### config.mk
export PLATFORM = asap7
export DESIGN_NAME = wb_regfile_flat
export DESIGN_NICKNAME = d
export VERILOG_FILES = /design/src/rtl/wb_regfile_if.sv /design/src/rtl/wb_regfile.sv /design/src/flat_wrapper.sv
export SDC_FILE = /design/constraint.sdc
export NUM_CORES = 2
export LEC_CHECK = 0
export ABC_AREA = 1
export BUFFER_PORTS_ARGS = -buffer_cell BUFx4_ASAP7_75t_R
export CAP_MARGIN = 20
export CORE_ASPECT_RATIO = 0.75
export CORE_UTILIZATION = 55
export CORNER = TC
export CTS_CLUSTER_DIAMETER = 10
export DETAILED_ROUTE_END_ITERATION = 8
export GPL_TIMING_DRIVEN = 0
export PLACE_DENSITY = 0.74
export SLEW_MARGIN = 30
export SYNTH_ARGS = -nofsm -noshare
export SYNTH_HDL_FRONTEND = slang
export SYNTH_SLANG_ARGS = --single-unit
### constraint.sdc
# times in ps, capacitances in fF
create_clock -name clk -period 295 [get_ports clk]
set_input_delay 14.75 -clock clk [delete_from_list [all_inputs] [get_ports clk]]
set_output_delay 14.75 -clock clk [all_outputs]
set_load 5 [all_outputs]
### src/rtl/wb_regfile_if.sv
// Writeback-side bus for wb_regfile: MEM/WB inputs, decode/debug read ports,
// and the forwarding/status outputs. The master drives the pipeline side.
interface wb_regfile_if #(
    parameter int DATA_W = 32,
    parameter int CNT_W  = 32,
    parameter int IDX_W  = 5
);
    // RegWrite qualifies a writeback; with RegWrite low the data, mux select
    // and destination index carry no meaning and may hold any value.
    logic              MemtoReg;
    logic              RegWrite;
    logic [DATA_W-1:0] ReadData;
    logic [DATA_W-1:0] ALUResult;
    logic [31:0]       WriteRegister;
    logic [IDX_W-1:0]  rs_addr;
    logic [IDX_W-1:0]  rt_addr;
    logic [IDX_W-1:0]  dbg_addr;
    logic [DATA_W-1:0] rs_data;
    logic [DATA_W-1:0] rt_data;
    logic [DATA_W-1:0] dbg_data;
    logic [DATA_W-1:0] wb_data;
    logic              wb_valid;
    logic [CNT_W-1:0]  retire_cnt;

    modport master (
        output MemtoReg, RegWrite, ReadData, ALUResult, WriteRegister,
        output rs_addr, rt_addr, dbg_addr,
        input  rs_data, rt_data, dbg_data, wb_data, wb_valid, retire_cnt
    );

    modport slave (
        input  MemtoReg, RegWrite, ReadData, ALUResult, WriteRegister,
        input  rs_addr, rt_addr, dbg_addr,
        output rs_data, rt_data, dbg_data, wb_data, wb_valid, retire_cnt
    );
endinterface

### src/rtl/wb_regfile.sv
// Writeback stage: selects load data or ALU result, commits it to the GPR
// file, and serves two bypassed read ports, a raw debug port and a retire counter.
module wb_regfile #(
    parameter int DATA_W   = 32,
    parameter int NUM_REGS = 32,
    parameter int CNT_W    = 32
) (
    input  logic          clk,
    input  logic          rst_n,
    wb_regfile_if.slave   bus
);
    localparam int IDX_W = $clog2(NUM_REGS);

    logic [DATA_W-1:0] regs [NUM_REGS];
    logic [CNT_W-1:0]  cnt;
    logic [IDX_W-1:0]  widx;
    logic [DATA_W-1:0] wb_data;
    logic              wb_valid;
    logic              unused_widx_hi;

    // Upper destination bits are carried by the pipeline but never decoded.
    assign widx           = bus.WriteRegister[IDX_W-1:0];
    assign unused_widx_hi = ^bus.WriteRegister[31:IDX_W];

    assign wb_data  = bus.MemtoReg ? bus.ReadData : bus.ALUResult;
    assign wb_valid = bus.RegWrite && (widx != '0);

    always_ff @(posedge clk) begin
        if (!rst_n) begin
            for (int i = 0; i < NUM_REGS; i++) begin
                regs[i] <= '0;
            end
            cnt <= '0;
        end else if (wb_valid) begin
            regs[widx] <= wb_data;
            cnt        <= cnt + CNT_W'(1);
        end
    end

    // Write-first bypass so decode sees the value being committed this cycle.
    always_comb begin
        bus.rs_data = regs[bus.rs_addr];
        if (bus.rs_addr == '0) begin
            bus.rs_data = '0;
        end else if (wb_valid && (bus.rs_addr == widx)) begin
            bus.rs_data = wb_data;
        end
    end

    always_comb begin
        bus.rt_data = regs[bus.rt_addr];
        if (bus.rt_addr == '0) begin
            bus.rt_data = '0;
        end else if (wb_valid && (bus.rt_addr == widx)) begin
            bus.rt_data = wb_data;
        end
    end

    // Debug port shows committed array contents only.
    always_comb begin
        bus.dbg_data = regs[bus.dbg_addr];
        if (bus.dbg_addr == '0) begin
            bus.dbg_data = '0;
        end
    end

    assign bus.wb_data    = wb_data;
    assign bus.wb_valid   = wb_valid;
    assign bus.retire_cnt = cnt;
endmodule

### src/flat_wrapper.sv
// flat-port wrapper written by rule: the top's interface ports become plain ports
module wb_regfile_flat 
#(
    parameter int DATA_W   = 32,
    parameter int NUM_REGS = 32,
    parameter int CNT_W    = 32
)
  (clk, rst_n, bus_MemtoReg, bus_RegWrite, bus_ReadData, bus_ALUResult, bus_WriteRegister, bus_rs_addr, bus_rt_addr, bus_dbg_addr, bus_rs_data, bus_rt_data, bus_dbg_data, bus_wb_data, bus_wb_valid, bus_retire_cnt);
  wb_regfile_if #(.DATA_W(DATA_W), .CNT_W(CNT_W), .IDX_W(5)) bus_i ();
  input  logic clk;
  input  logic rst_n;
  input wire logic [$bits(bus_i.MemtoReg)-1:0] bus_MemtoReg;
  input wire logic [$bits(bus_i.RegWrite)-1:0] bus_RegWrite;
  input wire logic [$bits(bus_i.ReadData)-1:0] bus_ReadData;
  input wire logic [$bits(bus_i.ALUResult)-1:0] bus_ALUResult;
  input wire logic [$bits(bus_i.WriteRegister)-1:0] bus_WriteRegister;
  input wire logic [$bits(bus_i.rs_addr)-1:0] bus_rs_addr;
  input wire logic [$bits(bus_i.rt_addr)-1:0] bus_rt_addr;
  input wire logic [$bits(bus_i.dbg_addr)-1:0] bus_dbg_addr;
  output wire logic [$bits(bus_i.rs_data)-1:0] bus_rs_data;
  output wire logic [$bits(bus_i.rt_data)-1:0] bus_rt_data;
  output wire logic [$bits(bus_i.dbg_data)-1:0] bus_dbg_data;
  output wire logic [$bits(bus_i.wb_data)-1:0] bus_wb_data;
  output wire logic [$bits(bus_i.wb_valid)-1:0] bus_wb_valid;
  output wire logic [$bits(bus_i.retire_cnt)-1:0] bus_retire_cnt;
  assign bus_i.MemtoReg = bus_MemtoReg;
  assign bus_i.RegWrite = bus_RegWrite;
  assign bus_i.ReadData = bus_ReadData;
  assign bus_i.ALUResult = bus_ALUResult;
  assign bus_i.WriteRegister = bus_WriteRegister;
  assign bus_i.rs_addr = bus_rs_addr;
  assign bus_i.rt_addr = bus_rt_addr;
  assign bus_i.dbg_addr = bus_dbg_addr;
  assign bus_rs_data = bus_i.rs_data;
  assign bus_rt_data = bus_i.rt_data;
  assign bus_dbg_data = bus_i.dbg_data;
  assign bus_wb_data = bus_i.wb_data;
  assign bus_wb_valid = bus_i.wb_valid;
  assign bus_retire_cnt = bus_i.retire_cnt;
  wb_regfile #(.DATA_W(DATA_W), .NUM_REGS(NUM_REGS), .CNT_W(CNT_W)) u_core (.clk(clk), .rst_n(rst_n), .bus(bus_i));
endmodule
Yosys cells after proc, flatten, opt, wreduce, memory -nomap -nowiden --
Memory sizes are Yosys's and may differ from the RTL's. Cells that the tools add are included.
Storage, ports and cells: memories kept 1, register bits after elaboration 32, bits in writable memories 1024, logic and storage cells 26, memory bits (read-only) 0, bits in latches 0
Operators by class: magnitude comparators 0, bitwise logic cells 0, add/sub/neg operators 1, divide/modulo/power cells 0, multiply operators 0, equality and inequality tests 2, shifts and indexed selects 0, mux-type cells 13, reductions and logical operators 8
Memory list:
- u_core.regs | depth 32, bits a word 32, read ports 3, clocked after memory_dff 0, wr ports 32, RTL line wb_regfile.sv:14 | logic [DATA_W-1:0] regs [NUM_REGS];
Operators with widths (number):
- 2-to-1 mux 32 bit | 7
- adder 32 x 1 -> 32 bit, second input constant | 1
- OR reduction 32 bit | 1
- zero test 5 bit | 3
- == test 5 bit | 2
- 2-to-1 mux 1 bit | 5
- 2-to-1 mux 5 bit | 1
- nonzero test 5 bit | 1
- logical AND 1 bit | 3

Logic depth before layout (Yosys ltp) --
word-level depth 7, depth in mapped cells 11

Worst setup path before layout --
OpenSTA, ideal clock, no wires.
kind register -> register, start point register u_core.cnt[0] (netlist: u_core.bus.retire_cnt[0]), end point register u_core.cnt[8] (netlist: u_core.bus.retire_cnt[8]), cell stages (with the launch flop) 10, buffers on the path 0, setup time 20.3 ps, data arrival time 266.8 ps, data required time 274.7 ps, period minus slack after synthesis 287.1 ps, slack 7.9 ps, cells stage by stage DFFHQNx1 NOR2x1 NAND2x1 INVx1 NAND2x1 NOR2x2 NAND2x1 INVx2 NAND2x1 AND3x1
On the way: longest elaborated chain between the ends 1
Ends and longest elaborated chain:
- start: declaration | RTL line wb_regfile.sv:15 | logic [CNT_W-1:0] cnt;
- start signal: assignment | RTL line wb_regfile.sv:36 | cnt <= cnt + CNT_W'(1);
- adder 32 x 1 -> 32 bit | RTL line wb_regfile.sv:36
Every way passes these cells. A chain may end at the register's enable or synchronous reset.

Final worst setup path --
start point input port bus_dbg_addr[1], end point output port bus_dbg_data[17]
On the way: longest elaborated chain between the ends 2, elaborated cells on any way between the ends 3
Ends and longest elaborated chain:
- start: declaration | RTL line flat_wrapper.sv:19 | input wire logic [$bits(bus_i.dbg_addr)-1:0] bus_dbg_addr;
- memory read (32 x 32 bit) / zero test 5 bit (equally long branches)
- 2-to-1 mux 32 bit (*) | RTL line wb_regfile.sv:62 | if (bus.dbg_addr == '0) begin
- end: declaration | RTL line flat_wrapper.sv:22 | output wire logic [$bits(bus_i.dbg_data)-1:0] bus_dbg_data;
Every way passes the cells marked *; elsewhere a longest branch is shown, timed or not.

==> impl_results.md <==
- Status: finished, violations left
- Failing checks: setup timing
- Antenna diodes: 0
- Final wirelength: 71,500 microns
- Maximum vdd drop: 0.006826 V
- Chip Height: 40.45 microns
- DIE AREA: 2154 sq um
- DR pass1 iterations: 8
- Initial drt markers: 6,006
- Cells after DPL: 9,565
- Pin count of the biggest net entering global routing: 29
- DR vias/cell: 12.25
- Routed length on M3: 22,910 microns
- Tmin final: 415.1 ps
- Pwr dens: 9490 nW/um^2
- M4 wire len: 17,950 microns
- Final WS setup: -120.1 ps
- Gate Count Post-Synth: 8,901
- Final-report hold violation count: 0
- Library cells used by synthesis: 37
- Yosys Warn Count: 1
- Worst Setup SP: bus_dbg_addr[1]
- Post-DP HPWL: 50,200 microns
- Critical-path top delay cell: BUFx2
- RR Startpoint: u_core.bus.retire_cnt[4]$_SDFFE_PN0P_
- Worst path arrival time: 400 ps
- Initial Util: 55.23%
- FF+latch count, synth: 1,024
- Crit. End Element: output pin
- Most common cell after layout, fill and taps aside: OAI21x1
- Max Cap Violations: 0
- Fin nets: 9,772
- Worst-path cell chain: BUFx2 > INVx2 > BUFx2 > BUFx2 > AO21x1 > AOI21x1 > OAI21x1 > AOI21x1 > AOI21x1 > OAI21x1 > BUFx6f
- Hold path startpoint: bus_ALUResult[19]
- Final ANT Viol Nets: 0
- Setup Viol. Count Final: 100
- Worst-case clock buffer depth: 3
- Hold slack final: 8.257 ps
- Slew Limit Fails: 0
- Fin cells: 10,130
- Sequential area share after synthesis: 27.55%
- I/O Buffers: 236
- Synth Area per Inst: 0.1218 sq um
- Clock Sinks: 1,024
- Die X: 53.26 microns
- IO Count: 276
- Crit path buf inv count: 5
- Most frequent cells in the layout: 1,150 x OAI21x1, 1,055 x AO21x1, 1,025 x AOI21x1
- CP max stage delay: 50 ps
- Root Driver: BUFx16f
- M2 WL: 13,890 microns
- Share of cells above drive strength 1: 27.51%
- RSZ-0062 raised after global routing: true
- Via count: 124,100
- # DRC: 0
- Worst-Skew Late Latency: 110 ps
- Wirelength per Cell: 7.055 microns
- Min-delay worst type: in2reg
- Final core occ: 61.80%
- CTS tree: done
- Crit path kind: in2out
- Slew headroom: 46.41%
- Routability congestion estimate: 0.9390
- Vias in the first global route: 92,720
- Num rows: 142
- Achievable frequency: 2409 MHz
- Core Footprint: 1963 sq um
- Least-Margin Pin Slew: 171.5 ps
- Crit share post-route: 140.7%
- Leakage power: 1101 nW
- GRT Total Usage: 37.58%
- H-tree levels: 2
- CP delay by family, top: buffers and inverters
- Area Overhead vs Synth: 11.90%
- Crit path launch type: input pin
- Reg clk slew, reported paths: 20 ps
- Asr flop ratio synth: 0%
- Worst Path Required: 280 ps
- CTS Buf Count: 57
- Synth Cell Area: 1084 sq um
- Top FF cell, synth: DFFHQNx1
- First-pass GRT wire length: 86,270 microns
- Grt total ovfl: 0
- Crit-path max FO: 10
- Power Total: 0.01151 W
- Final Skew: 6.370 ps
- Syn_nets: 9,016
-- sequential cells by signal, indices dropped and copies added, names as in the netlist --
name / count
u_core.bus.retire_cnt: 32
u_core.regs: 992
-- per-stage QoR --
step                      TNS [ps]  setup slack [ps]  area [sq um]
final                        -8511            -120.1          1213
after global routing         -6600            -83.74          1213
after CTS                    -6725            -87.10          1203
after detailed placement    -70752            -150.5          1121
after global placement      -67719            -147.1          1121
after floorplan                  0             7.872          1084
-- power by group --
part | switching, W | leakage [nW] | internal [W]
Sequential | 0.0000448 | 230 | 0.00415
Combinational | 0.00230 | 818 | 0.000904
Clock | 0.00180 | 52.6 | 0.00231
Total | 0.00415 | 1100 | 0.00736
-- cell families (layout without fill, tap and decap cells) --
group | after synthesis | in the layout | synth area share, %
AOI/OAI and AO/OA | 4638 | 4638 | 48.75
xor gates and xnor gates | 15 | 15 | 0.2219
buffers and inverters | 1686 | 2491 | 10.26
DFF | 1024 | 1024 | 27.55
and+or+nand+nor | 1538 | 1538 | 13.22
-- metal layers --
layer | vias to the layer above | GRT usage (%) | part of all wire, %
M5 | 3692 | 27.93 | 13
M2 | 57830 | 57.31 | 19
M1 | 32740 | - | -
M3 | 20280 | 53.01 | 32
M6 | 831 | 17.98 | 8.7
M7 | - | 2.715 | 1.4
M4 | 8767 | 41.53 | 25
-- final timing paths --
| kind | to | slack [ps] | cells after the start |
|---|---|---|---|
| setup / recovery | bus_dbg_data[17] | -120 | 11 |
| hold / removal | u_core.regs[10][19]$_SDFFCE_PN0P_ | 8 | 7 |
| setup reg to reg | u_core.bus.retire_cnt[18]$_SDFFE_PN0P_ | 10 | 8 |
| hold reg to reg | u_core.regs[30][25]$_SDFFCE_PN0P_ | 52 | 1 |
-- cells in the mapped netlist (3+ instances only) --
master / count / area (sq um)
AND2x2: 193 / 16.88
AND2x4: 6 / 0.8748
AND3x1: 48 / 4.199
AND4x1: 6 / 0.6124
AO21x1: 1055 / 92.29
AO221x1: 5 / 0.7290
AO22x1: 10 / 1.312
AO32x1: 256 / 29.86
AOI211x1: 158 / 27.64
AOI21x1: 1025 / 119.6
AOI221x1: 9 / 1.837
BUFx12f: 5 / 1.312
BUFx2: 745 / 54.31
BUFx3: 102 / 8.923
BUFx4: 28 / 2.858
BUFx4f: 5 / 0.5832
BUFx5: 17 / 1.983
BUFx6f: 68 / 9.914
DFFHQNx1: 1024 / 298.6
INVx1: 713 / 31.19
INVx2: 3 / 0.1750
NAND2x1: 361 / 31.58
NAND2x2: 21 / 3.062
NAND3x1: 71 / 11.39
NOR2x1: 652 / 57.04
NOR2x2: 3 / 0.4374
NOR3x1: 23 / 3.689
OA21x2: 464 / 47.36
OAI21x1: 1150 / 134.1
OAI22x1: 505 / 73.63
OR3x1: 151 / 13.21
XNOR2x2: 3 / 0.4811
XOR2x2: 12 / 1.925
-- area by class of cell --
type	instances	area [sq um]
Buffer	969	88.91
Clock buffer	80	29.35
Clock inverter	28	6.313
Fill cell	10140	749.7
Inverter	716	32.06
Multi-Input combinational cell	6191	675.7
Sequential cell	1024	300.3
Tap cell	428	12.48
Timing Repair Buffer	698	67.81
-- repair_timing --
action | 4_1_cts | 5_1_grt
setup buffers | 203 | 54
hold buffers | 204 | 0
pin swaps | 301 | 98
endpoints found under the hold margin | 177 | 0
cloned | 0 | 1
setup endpoints to repair | 110 | 122
gates resized for setup | 642 | 231
-- worst min-delay path, cell delays in order --
cell	delay, ps
BUFx2	15
BUFx4	24
INVx1	7
OA21x2	22
BUFx2	23
OR3x1	18
OAI21x1	7
(Power assumes the default switching activity.)
